[src/rtl/dx_pkg.sv]
// Shared definitions for the decode/execute operand stage: operand and
// register-index widths, the hard-wired zero register and the ALU opcodes.
package dx_pkg;

   localparam int DATA_W = 32;
   localparam int REG_W  = 5;

   localparam logic [REG_W-1:0] REG_ZERO = 5'd0;

   typedef enum logic [4:0] {
      OP_ADD = 5'd0,
      OP_SUB = 5'd1,
      OP_AND = 5'd2,
      OP_OR  = 5'd3,
      OP_SLL = 5'd4,
      OP_SRA = 5'd5
   } alu_op_e;

   // Highest opcode the ALU decodes; anything above leaves its result bus undriven.
   localparam logic [4:0] OP_MAX = 5'd5;

endpackage

[src/rtl/dx_operand_stage_bypass_mux.sv]
// operand_bypass_mux: resolves one source operand against the two younger
// writers in flight. X/M is the newer result and wins over M/W; register 0
// is hard-wired and never forwarded.
module operand_bypass_mux
   import dx_pkg::*;
(
   input  logic [REG_W-1:0]  idx,
   input  logic [DATA_W-1:0] raw_data,
   input  logic              xm_wr_en,
   input  logic [REG_W-1:0]  xm_rd_idx,
   input  logic [DATA_W-1:0] xm_data,
   input  logic              mw_wr_en,
   input  logic [REG_W-1:0]  mw_rd_idx,
   input  logic [DATA_W-1:0] mw_data,
   output logic [DATA_W-1:0] data
);

   // Priority select: zero register, then X/M, then M/W, then register file.
   always_comb begin
      data = raw_data;
      if (idx == REG_ZERO) begin
         data = raw_data;
      end else if (xm_wr_en && (xm_rd_idx == idx)) begin
         data = xm_data;
      end else if (mw_wr_en && (mw_rd_idx == idx)) begin
         data = mw_data;
      end
   end

endmodule

[src/rtl/dx_operand_stage.sv]
// dx_operand_stage: single-entry D/X pipeline register in front of the ALU.
// Resolves operands, sanitises the opcode and hands a registered operation
// to execute over a valid/ready handshake, with flush support.
// Build option DX_BYPASS_EN: when defined, operands are forwarded from X/M
// and M/W; when undefined, operands are taken raw and a hazard interlock
// stalls decode instead.
module dx_operand_stage
   import dx_pkg::*;
#(
   parameter int CNT_W = 32
)
(
   input  logic              clock,
   input  logic              reset,
   input  logic              flush,
   input  logic              in_valid,
   output logic              in_ready,
   input  logic [REG_W-1:0]  in_rs_idx,
   input  logic [REG_W-1:0]  in_rt_idx,
   input  logic [DATA_W-1:0] in_rs_data,
   input  logic [DATA_W-1:0] in_rt_data,
   input  logic [DATA_W-1:0] in_imm,
   input  logic              in_use_imm,
   input  logic [4:0]        in_aluop,
   input  logic [4:0]        in_shamt,
   input  logic [REG_W-1:0]  in_rd_idx,
   input  logic              in_wr_en,
   input  logic              xm_wr_en,
   input  logic [REG_W-1:0]  xm_rd_idx,
   input  logic [DATA_W-1:0] xm_data,
   input  logic              mw_wr_en,
   input  logic [REG_W-1:0]  mw_rd_idx,
   input  logic [DATA_W-1:0] mw_data,
   output logic [DATA_W-1:0] data_operandA,
   output logic [DATA_W-1:0] data_operandB,
   output logic [4:0]        ctrl_ALUopcode,
   output logic [4:0]        ctrl_shiftamt,
   output logic [REG_W-1:0]  out_rd_idx,
   output logic              out_wr_en,
   output logic              out_illegal,
   output logic              out_valid,
   input  logic              out_ready,
   output logic [CNT_W-1:0]  issued_count
);

   logic [DATA_W-1:0] a_q, a_d, b_q, b_d;
   logic [4:0]        op_q, op_d, shamt_q, shamt_d;
   logic [REG_W-1:0]  rd_q, rd_d;
   logic              wr_en_q, wr_en_d, illegal_q, illegal_d, valid_q, valid_d;
   logic [CNT_W-1:0]  count_q, count_d;

   logic [DATA_W-1:0] res_a, res_b;
   logic              fwd_xm_en, fwd_mw_en, hazard;
   logic              in_fire, out_fire, op_illegal;

`ifdef DX_BYPASS_EN
   assign fwd_xm_en = xm_wr_en;
   assign fwd_mw_en = mw_wr_en;
   assign hazard    = 1'b0;
`else
   // Without forwarding the muxes degenerate to the raw register value, and
   // decode must wait until no in-flight writer targets a live source.
   assign fwd_xm_en = 1'b0;
   assign fwd_mw_en = 1'b0;
   assign hazard = in_valid && (
        (xm_wr_en && (xm_rd_idx != REG_ZERO) &&
           ((xm_rd_idx == in_rs_idx) || (!in_use_imm && (xm_rd_idx == in_rt_idx))))
     || (mw_wr_en && (mw_rd_idx != REG_ZERO) &&
           ((mw_rd_idx == in_rs_idx) || (!in_use_imm && (mw_rd_idx == in_rt_idx)))));
`endif

   assign in_ready = (!valid_q || out_ready) && !hazard;
   assign in_fire  = in_valid && in_ready;
   assign out_fire = valid_q && out_ready;

   operand_bypass_mux u_bypass_a (
      .idx       (in_rs_idx),
      .raw_data  (in_rs_data),
      .xm_wr_en  (fwd_xm_en),
      .xm_rd_idx (xm_rd_idx),
      .xm_data   (xm_data),
      .mw_wr_en  (fwd_mw_en),
      .mw_rd_idx (mw_rd_idx),
      .mw_data   (mw_data),
      .data      (res_a)
   );

   operand_bypass_mux u_bypass_b (
      .idx       (in_rt_idx),
      .raw_data  (in_rt_data),
      .xm_wr_en  (fwd_xm_en),
      .xm_rd_idx (xm_rd_idx),
      .xm_data   (xm_data),
      .mw_wr_en  (fwd_mw_en),
      .mw_rd_idx (mw_rd_idx),
      .mw_data   (mw_data),
      .data      (res_b)
   );

   // Capture a new operation on input transfer and compute valid/counter next state.
   always_comb begin
      a_d        = a_q;
      b_d        = b_q;
      op_d       = op_q;
      shamt_d    = shamt_q;
      rd_d       = rd_q;
      wr_en_d    = wr_en_q;
      illegal_d  = illegal_q;
      valid_d    = valid_q;
      count_d    = count_q;
      op_illegal = (in_aluop > OP_MAX);

      if (in_fire) begin
         a_d       = res_a;
         b_d       = in_use_imm ? in_imm : res_b;
         op_d      = op_illegal ? OP_ADD : in_aluop;
         shamt_d   = in_shamt;
         rd_d      = in_rd_idx;
         wr_en_d   = in_wr_en && !op_illegal;
         illegal_d = op_illegal;
      end

      if (flush) begin
         valid_d = 1'b0;
      end else if (in_fire) begin
         valid_d = 1'b1;
      end else if (out_fire) begin
         valid_d = 1'b0;
      end

      if (out_fire && !flush && (count_q != '1)) begin
         count_d = count_q + {{(CNT_W-1){1'b0}}, 1'b1};
      end
   end

   // Pipeline register with immediate clear on reset.
   always_ff @(posedge clock or posedge reset) begin
      if (reset) begin
         a_q       <= '0;
         b_q       <= '0;
         op_q      <= '0;
         shamt_q   <= '0;
         rd_q      <= '0;
         wr_en_q   <= 1'b0;
         illegal_q <= 1'b0;
         valid_q   <= 1'b0;
         count_q   <= '0;
      end else begin
         a_q       <= a_d;
         b_q       <= b_d;
         op_q      <= op_d;
         shamt_q   <= shamt_d;
         rd_q      <= rd_d;
         wr_en_q   <= wr_en_d;
         illegal_q <= illegal_d;
         valid_q   <= valid_d;
         count_q   <= count_d;
      end
   end

   assign data_operandA  = a_q;
   assign data_operandB  = b_q;
   assign ctrl_ALUopcode = op_q;
   assign ctrl_shiftamt  = shamt_q;
   assign out_rd_idx     = rd_q;
   assign out_wr_en      = wr_en_q;
   assign out_illegal    = illegal_q;
   assign out_valid      = valid_q;
   assign issued_count   = count_q;

endmodule

[config.mk]
export PLATFORM = ihp-sg13g2
export DESIGN_NAME = dx_operand_stage
export DESIGN_NICKNAME = d
export VERILOG_FILES = /design/src/rtl/dx_pkg.sv /design/src/rtl/dx_operand_stage_bypass_mux.sv /design/src/rtl/dx_operand_stage.sv
export SDC_FILE = /design/constraint.sdc
export NUM_CORES = 1
export LEC_CHECK = 0
export BUFFER_PORTS_ARGS = -buffer_cell sg13g2_buf_1
export CAP_MARGIN = 5
export CORE_ASPECT_RATIO = 1.1
export CORE_UTILIZATION = 35
export CTS_CLUSTER_DIAMETER = 100
export CTS_CLUSTER_SIZE = 4
export DETAILED_ROUTE_END_ITERATION = 10
export HOLD_SLACK_MARGIN = 0.08
export PLACE_DENSITY = 0.66
export SYNTH_ARGS = -nofsm -noshare
export SYNTH_HDL_FRONTEND = slang
export SYNTH_SLANG_ARGS = --single-unit
[constraint.sdc]
create_clock -name clock -period 3.11 [get_ports clock]
set_input_delay 0.622 -clock clock [delete_from_list [all_inputs] [get_ports clock]]
set_output_delay 0.622 -clock clock [all_outputs]
set_load 0.1 [all_outputs]
[ihp-sg13g2_excerpts/config.mk]
# Some lines of ihp-sg13g2/config.mk
# The design's config.mk overrides what is set with ?=.
export DONT_USE_CELLS += \
sg13g2_lgcp_1 \
sg13g2_sighold \
sg13g2_slgcp_1 \
sg13g2_dfrbp_2
export CORE_MARGIN ?= 17.5
export PLACE_DENSITY ?= 0.65
export MIN_ROUTING_LAYER    ?= Metal2
export MAX_ROUTING_LAYER    ?= Metal5
[ihp-sg13g2_excerpts/tech.lef]
# Some lines of ihp-sg13g2/lef/sg13g2_tech.lef
LAYER Metal2
  TYPE ROUTING ;
  DIRECTION VERTICAL ;
  PITCH 0.48 ;
  WIDTH 0.20 ;
END Metal2
LAYER Metal3
  TYPE ROUTING ;
  DIRECTION HORIZONTAL ;
  PITCH 0.42 ;
  WIDTH 0.20 ;
END Metal3
LAYER Metal4
  TYPE ROUTING ;
  DIRECTION VERTICAL ;
  PITCH 0.48 ;
  WIDTH 0.20 ;
END Metal4
LAYER Metal5
  TYPE ROUTING ;
  DIRECTION HORIZONTAL ;
  PITCH 0.42 ;
  WIDTH 0.20 ;
END Metal5
# Some lines of ihp-sg13g2/lef/sg13g2_stdcell.lef
SITE CoreSite
  CLASS CORE ;
  SIZE 0.48 BY 3.78 ;
END CoreSite
[ihp-sg13g2_excerpts/setRC.tcl]
# Some lines of ihp-sg13g2/setRC.tcl
# kohm/um and pF/um, for estimates until the routed wires are extracted.
set_layer_rc -layer Metal2 -resistance 2.53519E-03 -capacitance 1.69121E-04
set_layer_rc -layer Metal3 -resistance 1.54329E-03 -capacitance 1.82832E-04
set_layer_rc -layer Metal4 -resistance 6.31424E-04 -capacitance 1.66454E-04
set_layer_rc -layer Metal5 -resistance 6.84051E-04 -capacitance 8.57431E-05
set_wire_rc -signal -resistance 2.07259E-03 -capacitance 1.73072E-04
set_wire_rc -clock -resistance 2.48603E-03 -capacitance 1.44812E-04
[ihp-sg13g2_excerpts/cells.lib]
/* Parts of the Liberty data used for synthesis and timing (excerpt, values as in the source). It
   holds, for a selection of cell families, the type with the most instances after synthesis (run
   1). Some cells of the worst setup path after layout (run 1) are included. Delay tables are given
   for some arcs of that path, cut to the rows and columns near its slews and loads. Where several
   tables fit an arc's edges, the slowest sets its delay; tables that set no delay on this path are
   left out. Everything else is left out. */
/* ihp-sg13g2/lib/sg13g2_stdcell_typ_1p20V_25C.lib */
library (sg13g2_stdcell_typ_1p20V_25C) {
  delay_model : table_lookup;
  capacitive_load_unit (1,pf);
  leakage_power_unit : "1pW";
  time_unit : "1ns";
  voltage_unit : "1V";
  nom_temperature : 25;
  nom_voltage : 1.2;
  operating_conditions (sg13g2_stdcell_typ_1p20V_25C) {
    process : 1;
    temperature : 25;
    voltage : 1.2;
  }
  lu_table_template (TIMING_DELAY_7x7ds1) {
    variable_1 : input_net_transition;
    variable_2 : total_output_net_capacitance;
  }
  cell (sg13g2_a21o_1) {
    area : 12.7008;
    pin (X) {
      direction : "output";
      function : "((A1*A2)+B1)";
      max_capacitance : 0.3;
      timing () {
        related_pin : "A2";
        timing_sense : positive_unate;
        timing_type : combinational;
        when : "!B1";
        cell_fall (TIMING_DELAY_7x7ds1) {
          index_1 ("0.0186, 0.0966, 0.174");
          index_2 ("0.001, 0.0234");
          values ( \
            "0.100553, 0.165033", \
            "0.131804, 0.196942", \
            "0.153553, 0.220067" \
          );
        }
      }
    }
    pin (A1) {
      direction : "input";
      capacitance : 0.00271758;
    }
    pin (A2) {
      direction : "input";
      capacitance : 0.00280734;
    }
    pin (B1) {
      direction : "input";
      capacitance : 0.00263163;
    }
  }
  cell (sg13g2_a22oi_1) {
    area : 10.8486;
    pin (Y) {
      direction : "output";
      function : "!((A1*A2)+(B1*B2))";
      max_capacitance : 0.3;
      timing () {
        related_pin : "B1";
        timing_sense : negative_unate;
        timing_type : combinational;
        when : "(A1 * !A2)";
        cell_fall (TIMING_DELAY_7x7ds1) {
          index_1 ("0.0966, 0.174");
          index_2 ("0.001, 0.0234");
          values ( \
            "0.0650739, 0.169775", \
            "0.0807496, 0.201356" \
          );
        }
      }
    }
    pin (A1) {
      direction : "input";
      capacitance : 0.00310361;
    }
    pin (A2) {
      direction : "input";
      capacitance : 0.00309569;
    }
    pin (B1) {
      direction : "input";
      capacitance : 0.00303787;
    }
    pin (B2) {
      direction : "input";
      capacitance : 0.00301539;
    }
  }
  cell (sg13g2_and2_1) {
    area : 9.072;
    pin (X) {
      direction : "output";
      function : "(A*B)";
      max_capacitance : 0.3;
      timing () {
        related_pin : "B";
        timing_sense : positive_unate;
        timing_type : combinational;
        cell_fall (TIMING_DELAY_7x7ds1) {
          index_1 ("0.0186, 0.0966");
          index_2 ("0.001, 0.0234");
          values ( \
            "0.0614448, 0.117965", \
            "0.0973659, 0.155017" \
          );
        }
      }
    }
    pin (A) {
      direction : "input";
      capacitance : 0.00254256;
    }
    pin (B) {
      direction : "input";
      capacitance : 0.00253612;
    }
  }
  cell (sg13g2_buf_1) {
    area : 7.2576;
    pin (X) {
      direction : "output";
      function : "A";
      max_capacitance : 0.3;
      timing () {
        related_pin : "A";
        timing_sense : positive_unate;
        timing_type : combinational;
        cell_fall (TIMING_DELAY_7x7ds1) {
          index_1 ("0.0186, 0.0966");
          index_2 ("0.001, 0.0234, 0.039, 0.0648, 0.108");
          values ( \
            "0.0526983, 0.107891, 0.142774, 0.200168, 0.296146", \
            "0.0854813, 0.142136, 0.177085, 0.234525, 0.330515" \
          );
        }
      }
    }
    pin (A) {
      direction : "input";
      capacitance : 0.00226339;
    }
  }
  cell (sg13g2_dfrbpq_1) {
    area : 48.9888;
    cell_leakage_power : 510.516;
    pin (Q) {
      direction : "output";
      function : "IQ";
      max_capacitance : 0.3;
    }
    pin (CLK) {
      direction : "input";
      capacitance : 0.00276968;
    }
    pin (D) {
      direction : "input";
      capacitance : 0.00141962;
    }
    pin (RESET_B) {
      direction : "input";
      capacitance : 0.00508666;
    }
    ff (IQ,IQN) {
      clear : "RESET_B'";
      clocked_on : "CLK";
      next_state : "D";
    }
  }
  cell (sg13g2_inv_1) {
    area : 5.4432;
    cell_leakage_power : 63.0032;
    pin (Y) {
      direction : "output";
      function : "!(A)";
      max_capacitance : 0.3;
    }
    pin (A) {
      direction : "input";
      capacitance : 0.00286745;
    }
  }
  cell (sg13g2_mux2_1) {
    area : 18.144;
    cell_leakage_power : 246.339;
    pin (X) {
      direction : "output";
      function : "(!S*A0)+(S*A1)";
      max_capacitance : 0.3;
    }
    pin (A0) {
      direction : "input";
      capacitance : 0.00278055;
    }
    pin (A1) {
      direction : "input";
      capacitance : 0.00288461;
    }
    pin (S) {
      direction : "input";
      capacitance : 0.00505031;
    }
  }
  cell (sg13g2_nand2_1) {
    area : 7.2576;
    cell_leakage_power : 81.2456;
    pin (Y) {
      direction : "output";
      function : "!(A*B)";
      max_capacitance : 0.3;
    }
    pin (A) {
      direction : "input";
      capacitance : 0.00288593;
    }
    pin (B) {
      direction : "input";
      capacitance : 0.00297812;
    }
  }
  cell (sg13g2_nor4_1) {
    area : 10.8864;
    pin (Y) {
      direction : "output";
      function : "!(A+B+C+D)";
      max_capacitance : 0.3;
      timing () {
        related_pin : "A";
        timing_sense : negative_unate;
        timing_type : combinational;
        cell_rise (TIMING_DELAY_7x7ds1) {
          index_1 ("0.0186, 0.0966");
          index_2 ("0.001, 0.0234, 0.039");
          values ( \
            "0.11587, 0.382602, 0.56597", \
            "0.141161, 0.408673, 0.592505" \
          );
        }
      }
    }
    pin (A) {
      direction : "input";
      capacitance : 0.00298675;
    }
    pin (B) {
      direction : "input";
      capacitance : 0.003003;
    }
    pin (C) {
      direction : "input";
      capacitance : 0.00297233;
    }
    pin (D) {
      direction : "input";
      capacitance : 0.00283259;
    }
  }
  cell (sg13g2_or2_1) {
    area : 9.072;
    pin (X) {
      direction : "output";
      function : "(A+B)";
      max_capacitance : 0.3;
      timing () {
        related_pin : "B";
        timing_sense : positive_unate;
        timing_type : combinational;
        cell_fall (TIMING_DELAY_7x7ds1) {
          index_1 ("0.0186, 0.0966");
          index_2 ("0.001, 0.0234");
          values ( \
            "0.0860163, 0.150795", \
            "0.117977, 0.183621" \
          );
        }
      }
    }
    pin (A) {
      direction : "input";
      capacitance : 0.00246875;
    }
    pin (B) {
      direction : "input";
      capacitance : 0.00229712;
    }
  }
  cell (sg13g2_xor2_1) {
    area : 14.5152;
    cell_leakage_power : 184.817;
    pin (X) {
      direction : "output";
      function : "(A^B)";
      max_capacitance : 0.3;
      timing () {
        related_pin : "A";
        timing_sense : positive_unate;
        timing_type : combinational;
        when : "!B";
        cell_fall (TIMING_DELAY_7x7ds1) {
          index_1 ("0.0186, 0.0966, 0.174");
          index_2 ("0.001, 0.0234, 0.039");
          values ( \
            "0.0876569, 0.14919, 0.184604", \
            "0.116582, 0.179129, 0.214719", \
            "0.136023, 0.200303, 0.236138" \
          );
        }
      }
    }
    pin (A) {
      direction : "input";
      capacitance : 0.00574527;
    }
    pin (B) {
      direction : "input";
      capacitance : 0.00513561;
    }
  }
}
Cells and area after synthesis (run 1), for the excerpt's cell types
Cells by type: mux2_1 (count 113, area 2050.3 sq um); dfrbpq_1 (count 112, area 5486.7 sq um); xor2_1 (count 29, area 420.9 sq um); nand2_1 (count 14, area 101.6 sq um); inv_1 (count 12, area 65.3 sq um); and2_1 (count 6, area 54.4 sq um); buf_1 (count 6, area 43.5 sq um); or2_1 (count 3, area 27.2 sq um); nor4_1 (count 2, area 21.8 sq um); a22oi_1 (count 2, area 21.7 sq um); a21o_1 (count 1, area 12.7 sq um); types not in the excerpt (19) (count 93, area 1065.1 sq um); total (count 393, area 9371.3 sq um).

Slew, load and delay along the final worst setup path (run 1)
With extracted wires. A load is pins plus wire; the timer also models wire resistance, so a delay can differ from the table's value at that load.

Path type: input port to output port. Arrival at the input port: 0.6220 ns.

Arcs: buf_1 (timing arc A to X, transitions fall to fall, input wire delay 0.0000 ns, input transition 0.0001 ns, fanout 2, load 0.0149 pF, cell delay 0.0789 ns, output arrival 0.7009 ns); xor2_1 (timing arc A to X, transitions fall to fall, input wire delay 0.0001 ns, input transition 0.0540 ns, fanout 1, load 0.0048 pF, cell delay 0.1113 ns, output arrival 0.8124 ns); nor4_1 (timing arc A to Y, transitions fall to rise, input wire delay 0.0000 ns, input transition 0.0565 ns, fanout 1, load 0.0056 pF, cell delay 0.1826 ns, output arrival 0.9950 ns); a22oi_1 (timing arc B1 to Y, transitions rise to fall, input wire delay 0.0001 ns, input transition 0.1525 ns, fanout 1, load 0.0032 pF, cell delay 0.0877 ns, output arrival 1.0827 ns); or2_1 (timing arc B to X, transitions fall to fall, input wire delay 0.0000 ns, input transition 0.0633 ns, fanout 3, load 0.0098 pF, cell delay 0.1299 ns, output arrival 1.2126 ns); a21o_1 (timing arc A2 to X, transitions fall to fall, input wire delay 0.0000 ns, input transition 0.0468 ns, fanout 1, load 0.0028 pF, cell delay 0.1171 ns, output arrival 1.3298 ns); and2_1 (timing arc B to X, transitions fall to fall, input wire delay 0.0000 ns, input transition 0.0269 ns, fanout 1, load 0.0034 pF, cell delay 0.0714 ns, output arrival 1.4012 ns); buf_1 (timing arc A to X, transitions fall to fall, input wire delay 0.0000 ns, input transition 0.0233 ns, fanout 1, load 0.1044 pF, cell delay 0.2889 ns, output arrival 1.6901 ns).

Arrival: 1.6919 ns. Required time: 2.4880 ns. Path slack: 0.7961 ns.

==> metrics.md, run 1 <==
| Metric | Value |
|---|---|
| Outcome | `complete, but fails checks` |
| Failing checks | `fanout limit` |
| Biggest area contributors in the synthesized netlist | `sg13g2_dfrbpq_1, sg13g2_mux2_1, sg13g2_xor2_1, sg13g2_xnor2_1, sg13g2_nand3_1` |
| Starting DRC count in detailed routing | `around 120` |
| Initial antenna violation count | `0` |
| Number of routed nets with antenna violations | `0` |
| H-tree depth reported by CTS | `4` |
| DRC | `0` |
| Accumulated negative setup slack | `0 ps` |
| TritonRoute pass-1 iters | `4` |
| Leakage power of the design | `978.8 nW` |
| Top-Level Pins | `between 300 and 400` |
| Number of global-route vias before repair | `between 4000 and 5000` |
| Post-synth design cell area | `around 0.0094 sq mm` |
| Die Ht | `slightly above 200 um` |
| Number of clock sinks | `around 110` |
| Endpoint class of the critical path | `primary output` |
| Class of the most critical setup path | `in -> out` |
| Final Cycle Share | `0.7440` |
| Global-route wire length before repair | `30660 um` |
| Clock tree from TritonCTS | `built` |
| Worst IR Drop VDD | `0.003524 V` |
| Yosys synthesis warning count | `1` |
| Sequential share of the synthesized area | `0.5855` |
| Clock insertion delay at the later pin of the skew report | `290 ps` |
| Layout Skew | `between 2 and 2.5 ps` |
| Routed wire length | `20560 um` |
| Number of setup violations in the final report | `0` |
| Number of max-fanout violations in the final report | `1` |
| Synthesized instance count | `around 390` |
| Area overhead of the layout relative to synthesis | `28.62%` |
| Hold Vio Cnt, Final | `0` |
| Number of max-capacitance violations reported | `0` |
| Mean cell area of the mapped netlist | `between 20 and 25 sq um` |
| Setup Fix Bufs, Post-CTS | `0` |
| Slowest CP cell | `sg13g2_buf_1` |
| Register bit count reported by yosys | `between 100 and 150` |
| CP arrival | `roughly 1700 ps` |
| Tap cell count | `0` |
| Clock input transition at the sequential cells of the worst setup and hold paths | `~30 ps` |
| Final Core Density | `0.4556` |
| Critical Path Most Common Cell | `sg13g2_buf_1` |
| Cells traversed along the worst timing path | `buf_1, xor2_1, nor4_1, a22oi_1, or2_1, a21o_1, and2_1, buf_1` |
| Antenna fix cells | `0` |
| Number of buffers created by CTS | `17` |
| Top cell type by total area after synthesis | `sg13g2_dfrbpq_1` |
| Gp weighted congestion | `~0.6` |
| Max-Slew Margin vs Limit | `0.8191` |
| Worst hold-check path type | `reg -> reg` |
| Clk Tree Root Cell | `sg13g2_buf_8` |
| # nets final | `roughly 890` |
| Kind of start point of the critical path | `primary input` |
| Core outline area | `approximately 0.026 sq mm` |
| Setup repair after global routing missed its margin | `false` |
| Areal power density over the cells | `~370 mW/mm^2` |
| Placement row count | `between 40 and 50` |
| # hold bufs at CTS | `0` |
| Final critical delay including setup and external delays | `2314 ps` |
| Detail-routed via count per cell | `between 5 and 6` |
| Largest net degree at the start of global routing | `17` |
| Slew at the pin closest to its max-slew limit | `between 400 and 500 ps` |
| Routed wire length per instance | `30.24 um` |
| Half-perimeter wire length after detailed placement | `around 17000 um` |
| Slew Viols, Final | `0` |
| Maximum fanout encountered on the critical timing path | `3` |
| Min Hold Slack | `approximately 290 ps` |
| Proportion of layout cells with a drive suffix above 1 | `0.03529` |
| Starting Density | `0.3543` |
| Number of port buffers | `between 200 and 300` |
| Die Width | `191.0 um` |
| Total routing usage reported by global routing | `0.06861` |
| Worst path max stage delay | `between 200 and 300 ps` |
| WP data required | `2490 ps` |
| Number of buffers between clock root and the deepest sink | `2` |
| DIE AREA | `approximately 0.04 sq mm` |
| Resize count post-CTS | `0` |
| Max Fclk | `roughly 430 MHz` |
| Proportion of netlist area held by the largest area contributor | `0.5855` |
| Total congestion overflow after global routing | `0` |
| Number of distinct library cell variants in the gate-level netlist after synthesis | `30` |
| Vias | `~3800` |
==> area by class of cell <==
class                   count  area [sq um]
clock buffers              17         749.3
inverters                  12         65.32
flip-flops and latches    112          5487
tie cells                   2         14.52
multi-input cells         251          3652
fillers                  1519         14400
repair buffers            286          2085
==> registers in the layout, summed over array words and instances (netlist names) <==
name	flops
data_operandA	32
data_operandB	32
out_valid	1
out_wr_en	1
out_rd_idx	5
ctrl_ALUopcode	3
out_illegal	1
ctrl_shiftamt	5
issued_count	32
==> through the flow <==
| step | cells | setup WS [ps] | total power [W] | cell area [sq um] |
|---|---|---|---|---|
| global route | 680 | 709.1 | 0.004545 | 12050 |
| finish | 680 | 796.1 | 0.004417 | 12050 |
| detailed placement | 663 | 796.3 | 0.003280 | 11300 |
| floorplan | 394 | 358.2 | 0.003077 | 9379 |
| CTS | 680 | 795.9 | 0.004454 | 12050 |
| global placement | 663 | 809.8 | 0.003266 | 11300 |
==> per-layer routing <==
layer / global-route usage / wire (um) / part of all wire / vias to the layer above
Metal4: 0.0007958 / 185 / 0.0090 / 0
Metal1: - / - / - / 2042
Metal3: 0.1115 / 9399 / 0.46 / 32
Metal5: 0 / 0 / 0 / -
Metal2: 0.1680 / 10980 / 0.53 / 1741
==> kinds of logic (layout without fill, tap and decap cells) <==
group | count (synthesis) | in the layout | share of synthesized area
xor gates and xnor gates | 46 | 46 | 0.07125
and+or+nand+nor | 81 | 81 | 0.08829
DFF | 112 | 112 | 0.5855
other | 1 | 2 | 0.0007744
muxes | 113 | 113 | 0.2188
buffers and inverters | 29 | 315 | 0.02401
AOI/OAI and AO/OA | 11 | 11 | 0.01142
==> critical path: cells and delay by family <==
kind / cells / cell delay, ps
simple gates: 3 / 380
buf+inv: 2 / 370
xor+xnor: 1 / 110
compound gates: 2 / 210
==> power by group <==
group          internal [W]  switching [W]  total (W)
Sequential          0.00215      0.0000681    0.00222
Combinational      0.000229       0.000809    0.00104
Clock              0.000769       0.000392    0.00116
==> cells in the final DEF, fill, tap and decap left out, types with 3 or more instances in the layout <==
cell type        netlist  routed
sg13g2_o21ai_1         3       3
sg13g2_and2_1          6       6
sg13g2_mux2_1        113     113
sg13g2_nor2_1          7       7
sg13g2_inv_1          12      12
sg13g2_nand2_1        14      14
sg13g2_dfrbpq_1      112     112
sg13g2_nor3_1          8       8
sg13g2_a21oi_1         5       5
sg13g2_or2_1           3       3
sg13g2_xnor2_1        17      17
sg13g2_nand4_1         5       5
sg13g2_buf_1           6     284
sg13g2_and3_1          7       7
sg13g2_and4_1          6       6
sg13g2_xor2_1         29      29
sg13g2_nand3_1        12      12
sg13g2_buf_16          0      16
==> worst paths after layout <==
kind	slack [ps]	end	cells after the start	startpoint
min reg2reg	290	issued_count[28]	1	issued_count[28]
max	800	in_ready	8	in_rt_idx[4]
min	290	issued_count[28]	1	issued_count[28]
max reg2reg	1570	issued_count[28]	6	issued_count[0]
min in group asynchronous	680	data_operandA[25]	2	reset
max in group asynchronous	1660	issued_count[11]	5	reset
==> synth_stat cells, drive strengths merged <==
| master | instances |
|---|---|
| a21o | 1 |
| a21oi | 5 |
| a22oi | 2 |
| and2 | 6 |
| and3 | 7 |
| and4 | 6 |
| buf | 17 |
| dfrbpq | 112 |
| inv | 12 |
| mux2 | 113 |
| nand2 | 14 |
| nand2b | 2 |
| nand3 | 12 |
| nand3b | 1 |
| nand4 | 5 |
| nor2 | 7 |
| nor2b | 1 |
| nor3 | 10 |
| nor4 | 4 |
| o21ai | 3 |
| or2 | 3 |
| or3 | 1 |
| or4 | 2 |
| tielo | 1 |
| xnor2 | 17 |
| xor2 | 29 |
Note: power is estimated with default switching activity, not from simulation.
==> run 2: changes to the inputs <==
- clock period: 3.11 -> 2.3 ns (I/O delays scaled with it)
==> run 2 against run 1 <==
Against the previous run:
- the flow still finishes with violations (fanout limit)
- final area grew 0.68%
- total power rose by 36%
- via count is 0.47% higher
- combinational power grew 35%
- sequential share of layout area decreased by 0.31 points
- clock skew is 10 ps higher
- wire length decreased by 0.71%
- critical path depth stayed put
- core utilization grew 0.31 points
- critical path type unchanged
- critical endpoint unchanged
- largest power group unchanged
==> metrics.md, run 2 (synthesized netlist as in run 1, its figures left out) <==
| Metric | Value |
|---|---|
| Number of buffers created by CTS | `17` |
| Areal power density over the cells | `493.4 mW/mm^2` |
| Final critical delay including setup and external delays | `1862 ps` |
| DIE AREA | `0.03947 sq mm` |
| Resize count post-CTS | `0` |
| Clk Tree Root Cell | `sg13g2_buf_8` |
| Final Cycle Share | `0.8097` |
| Clock tree from TritonCTS | `built` |
| Starting DRC count in detailed routing | `149` |
| Final setup slack of the worst path | `437.6 ps` |
| Setup Fix Bufs, Post-CTS | `0` |
| Vias | `3833` |
| Leakage power of the design | `977.0 nW` |
| Class of the most critical setup path | `in -> out` |
| Clock insertion delay at the later pin of the skew report | `300 ps` |
| Number of buffers and inverters on the critical path | `2` |
| Final Core Density | `0.4587` |
| # nets final | `between 800 and 900` |
| Max Fclk | `around 540 MHz` |
| Placement row count | `between 40 and 50` |
| Routed wire length per instance | `roughly 30 um` |
| Family with the most delay on the worst path | `simple AND/OR/NAND/NOR gates` |
| Initial antenna violation count | `0` |
| Max-Slew Margin vs Limit | `0.8190` |
| Number of max-capacitance violations reported | `0` |
| Post-Place Setup Slack | `310.1 ps` |
| Cells traversed along the worst timing path | `buf_1, xor2_1, nor4_1, a22oi_1, or2_1, a21o_1, and2_1, buf_4` |
| Number of port buffers | `roughly 250` |
| Kind of start point of the critical path | `primary input` |
| Top library cells by usage in the layout, fill and taps aside | `sg13g2_buf_1, sg13g2_mux2_1, sg13g2_dfrbpq_1` |
| H-tree depth reported by CTS | `4` |
| Starting Density | `0.3543` |
| Worst hold-check path type | `reg -> reg` |
| Core outline area | `0.02645 sq mm` |
| CP arrival | `about 1400 ps` |
| Slew Viols, Final | `0` |
| Largest net degree at the start of global routing | `17` |
| Half-perimeter wire length after detailed placement | `~17000 um` |
| Top metal layer carrying routed signals | `Metal4` |
| Total routing usage reported by global routing | `0.06848` |
| Endpoint class of the critical path | `primary output` |
| Number of setup violations in the final report | `0` |
| Area overhead of the layout relative to synthesis | `29.49%` |
| Die Ht | `around 210 um` |
| DRC | `0` |
| Gp weighted congestion | `0.5973` |
| Failing checks | `fanout limit` |
| Accumulated negative setup slack | `0 ps` |
| Slowest CP cell | `sg13g2_nor4_1` |
| Tap cell count | `0` |
| Number of buffers between clock root and the deepest sink | `2` |
| Setup repair after global routing missed its margin | `false` |
| Number of global-route vias before repair | `~4200` |
| Maximum fanout encountered on the critical timing path | `3` |
| Die Width | `between 150 and 200 um` |
| Worst path max stage delay | `between 150 and 200 ps` |
| Number of routed nets with antenna violations | `0` |
| Top-Level Pins | `roughly 320` |
| Outcome | `complete, but fails checks` |
| WP data required | `roughly 1800 ps` |
| Routed Metal4 length | `roughly 250 um` |
| Routed wire length | `between 20000 and 25000 um` |
| Slew at the pin closest to its max-slew limit | `approximately 450 ps` |
| Metal3 layer wire length in the routed design | `a little under 10000 um` |
| Proportion of layout cells with a drive suffix above 1 | `0.04215` |
| Leading cell type in the layout, fill and taps excluded | `sg13g2_buf_1` |
| Wl on Metal2 | `10530 um` |
| Global-route wire length before repair | `around 31000 um` |
| Hold Vio Cnt, Final | `0` |
| Min Hold Slack | `between 200 and 300 ps` |
| TritonRoute pass-1 iters | `5` |
| Layout Skew | `around 13 ps` |
| Detail-routed via count per cell | `roughly 5.6` |
| Total power consumption of the routed design | `roughly 0.006 W` |
| # hold bufs at CTS | `0` |
| Total congestion overflow after global routing | `0` |
| Clock input transition at the sequential cells of the worst setup and hold paths | `approximately 30 ps` |
| Number of clock sinks | `approximately 110` |
| Antenna fix cells | `0` |
| Number of max-fanout violations in the final report | `1` |
| Worst IR Drop VDD | `between 0.005 and 0.006 V` |
## run 2: path summary, 6_finish.rpt
path / slack, ps / from / to / cells after the start
setup reg to reg: 760 / issued_count[0] / issued_count[28] / 6
hold / removal: 290 / issued_count[5] / issued_count[5] / 1
max in group asynchronous: 1240 / reset / out_rd_idx[2] / 5
hold reg to reg: 290 / issued_count[5] / issued_count[5] / 1
setup / recovery: 440 / xm_rd_idx[4] / in_ready / 8
min in group asynchronous: 470 / reset / out_valid / 2
## run 2: per-layer routing
metal   GRT usage  vias up
Metal5          0        -
Metal4          0        0
Metal2     0.1678     1731
Metal3     0.1119       37
Metal1          -     2065
## run 2: worst reg2reg max path, stage delays in order (launching register included)
cell	delay [ps]
sg13g2_dfrbpq_1	230
sg13g2_nand3_1	170
sg13g2_nor4_2	240
sg13g2_nand4_1	310
sg13g2_or3_2	270
sg13g2_nor3_2	90
sg13g2_xor2_1	110
## run 2: cell type report
cell class	instances	area [sq um]
Inverter	12	67.13
Clock buffer	17	749.3
Timing Repair Buffer	294	2165
Fill cell	1517	14320
Sequential cell	112	5487
Tie cell	2	14.52
Multi-Input combinational cell	251	3652
## run 2: metrics by stage
step           cells  area, sq um
6_report         688        12130
5_1_grt          688        12130
4_1_cts          688        12130
3_5_place_dp     671        11390
3_3_place_gp     671        11390
2_1_floorplan    394         9380
## run 2: report_power, final
part	switching, W	internal (W)	total [W]
combinational	0.00109	0.000315	0.00140
sequential	0.0000924	0.00291	0.00300
clock	0.000543	0.00104	0.00158
total	0.00172	0.00426	0.00599
==> run 3: changes to the inputs <==
- clock period: 2.3 -> 1.9 ns (I/O delays scaled with it)
==> run 3 against run 2 <==
Against the previous run:
- the flow still finishes with violations (fanout limit)
- final cell count fell by 0.29%
- register-to-register slack worse by 360 ps
- clock skew decreased by 10 ps
- count of clock-buffer cells in the layout stayed put
- flip-flop and latch count did not move
- sequential share of layout area decreased by 0.24 points
- clock power increased by 20%
- non-clock buffer count fell by 2
==> metrics.md, run 3 (synthesized netlist as in run 1, its figures left out) <==
| Metric | Value |
|---|---|
| Filler Cell Count | `1506` |
| Core outline area | `0.02645 sq mm` |
| # nets final | `between 800 and 900` |
| Initial antenna violation count | `0` |
| Number of buffers and inverters on the critical path | `2` |
| DRC | `0` |
| # hold bufs at CTS | `0` |
| Metal3 demand-to-capacity share in global routing | `0.1130` |
| Slew Viols, Final | `0` |
| Metal4 track utilization from global routing | `0` |
| Number of buffers created by CTS | `17` |
| HP Start | `flush` |
| Accumulated negative setup slack | `0 ps` |
| Placement row count | `45` |
| Metal2 Track Usage GR | `0.1653` |
| Vias | `3787` |
| R2R Path End | `issued_count[28]` |
| Tap cell count | `0` |
| Starting Density | `0.3543` |
| WP data required | `around 1500 ps` |
| Worst hold-check path type | `in -> reg` |
| Maximum fanout encountered on the critical timing path | `3` |
| Total routing usage reported by global routing | `0.06826` |
| Proportion of layout cells with a drive suffix above 1 | `0.04956` |
| Worst reg-to-reg path cell count | `6` |
| Max-Slew Margin vs Limit | `0.8209` |
| Antenna fix cells | `0` |
| CP arrival | `1310 ps` |
| Worst path max stage delay | `180 ps` |
| Leading cell type in the layout, fill and taps excluded | `sg13g2_buf_1` |
| Class of the most critical setup path | `in -> out` |
| Number of setup violations in the final report | `0` |
| Number of routed nets with antenna violations | `0` |
| Top-Level Pins | `approximately 320` |
| Worst IR Drop VDD | `a little under 0.005 V` |
| Instance count along the most critical hold path | `2` |
| Family with the most delay on the worst path | `simple AND/OR/NAND/NOR gates` |
| Half-perimeter wire length after detailed placement | `between 15000 and 20000 um` |
| Max Fclk | `just under 600 MHz` |
| Final Core Density | `0.4611` |
| Resize count post-CTS | `0` |
| Final critical delay including setup and external delays | `between 1500 and 2000 ps` |
| DIE AREA | `about 0.039 sq mm` |
| Origin of the critical flop-to-flop path | `issued_count[7]` |
| Cells traversed along the worst timing path | `buf_1, xor2_1, nor4_1, a22oi_1, or2_1, a21o_1, and2_1, buf_8` |
| Total congestion overflow after global routing | `0` |
| Area overhead of the layout relative to synthesis | `30.16%` |
| Number of buffers between clock root and the deepest sink | `2` |
| Number of max-fanout violations in the final report | `1` |
| First element of the critical path | `xm_rd_idx[4]` |
| Areal power density over the cells | `594.1 mW/mm^2` |
| Slew at the pin closest to its max-slew limit | `449.1 ps` |
| Largest net degree at the start of global routing | `17` |
| Number of max-capacitance violations reported | `0` |
| Outcome | `complete, but fails checks` |
| Clock insertion delay at the later pin of the skew report | `290 ps` |
| H-tree depth reported by CTS | `4` |
| Setup Fix Bufs, Post-CTS | `0` |
| Final Cycle Share | `0.8887` |
| Kind of start point of the critical path | `primary input` |
| Number of global-route vias before repair | `4248` |
| Setup repair after global routing missed its margin | `false` |
| Worst hold path endpoint | `out_valid` |
| Layout Skew | `around 2.4 ps` |
| Number of clock sinks | `112` |
| Failing checks | `fanout limit` |
| Endpoint class of the critical path | `primary output` |
| Clk Tree Root Cell | `sg13g2_buf_8` |
| Top library cells by usage in the layout, fill and taps aside | `sg13g2_buf_1, sg13g2_mux2_1, sg13g2_dfrbpq_1` |
| Detail-routed via count per cell | `~5.5` |
| Starting DRC count in detailed routing | `roughly 110` |
| Slowest CP cell | `sg13g2_nor4_1` |
| TritonRoute pass-1 iters | `4` |
| Die Ht | `206.6 um` |
| Clock tree from TritonCTS | `built` |
| Most congested layer reported by global routing | `Metal2` |
| Clock input transition at the sequential cells of the worst setup and hold paths | `roughly 30 ps` |
| Gp weighted congestion | `approximately 0.60` |
| Routed wire length per instance | `between 20 and 30 um` |
| Global-route wire length before repair | `about 30000 um` |
| Routed wire length | `~20000 um` |
| Setup slack of the worst register-to-register path | `approximately 400 ps` |
| Hold Vio Cnt, Final | `0` |
| Leakage power of the design | `977.1 nW` |
| Die Width | `between 150 and 200 um` |
| Number of port buffers | `between 200 and 300` |
-- run 3: power by group --
group / switching, W / internal (W) / total, W
sequential: 0.000111 / 0.00352 / 0.00363
combinational: 0.00133 / 0.000394 / 0.00172
clock: 0.000636 / 0.00126 / 0.00190
-- run 3: metal layers --
layer | wire length [um] | share of wire
Metal5 | 0 | 0
Metal4 | 86 | 0.0042
Metal3 | 9649 | 0.47
Metal2 | 10670 | 0.52
-- run 3: metrics by stage --
stage	instance area (sq um)	hold slack (ps)	instances	power, W	setup slack, ps
after detailed placement	11450	284.2	669	0.005391	60.02
after CTS	12200	191.6	686	0.007306	221.8
after global routing	12200	184.5	686	0.007452	149.8
after floorplan	9380	432.7	394	0.005024	196.3
after global placement	11450	279.5	669	0.005370	100.2
final	12200	212.1	686	0.007247	211.4
-- run 3: cell type report --
cell class                 count  area [sq um]  area share
sequential                   112          5487      0.4498
multi-input combinational    251          3652      0.2994
timing repair buffer         292          2228      0.1827
clock buffer                  17         749.3     0.06143
inverter                      12         67.13    0.005504
tie                            2         14.52    0.001190
-- run 3: worst max-delay path by stage --
stage	endpoint	slack, ps	cells after the start
2_1_floorplan	issued_count[28]	200	6
3_3_place_gp	data_operandA[17]	100	8
3_5_place_dp	data_operandA[21]	60	8
4_1_cts	in_ready	220	8
5_1_grt	in_ready	150	8
6_report	in_ready	210	8
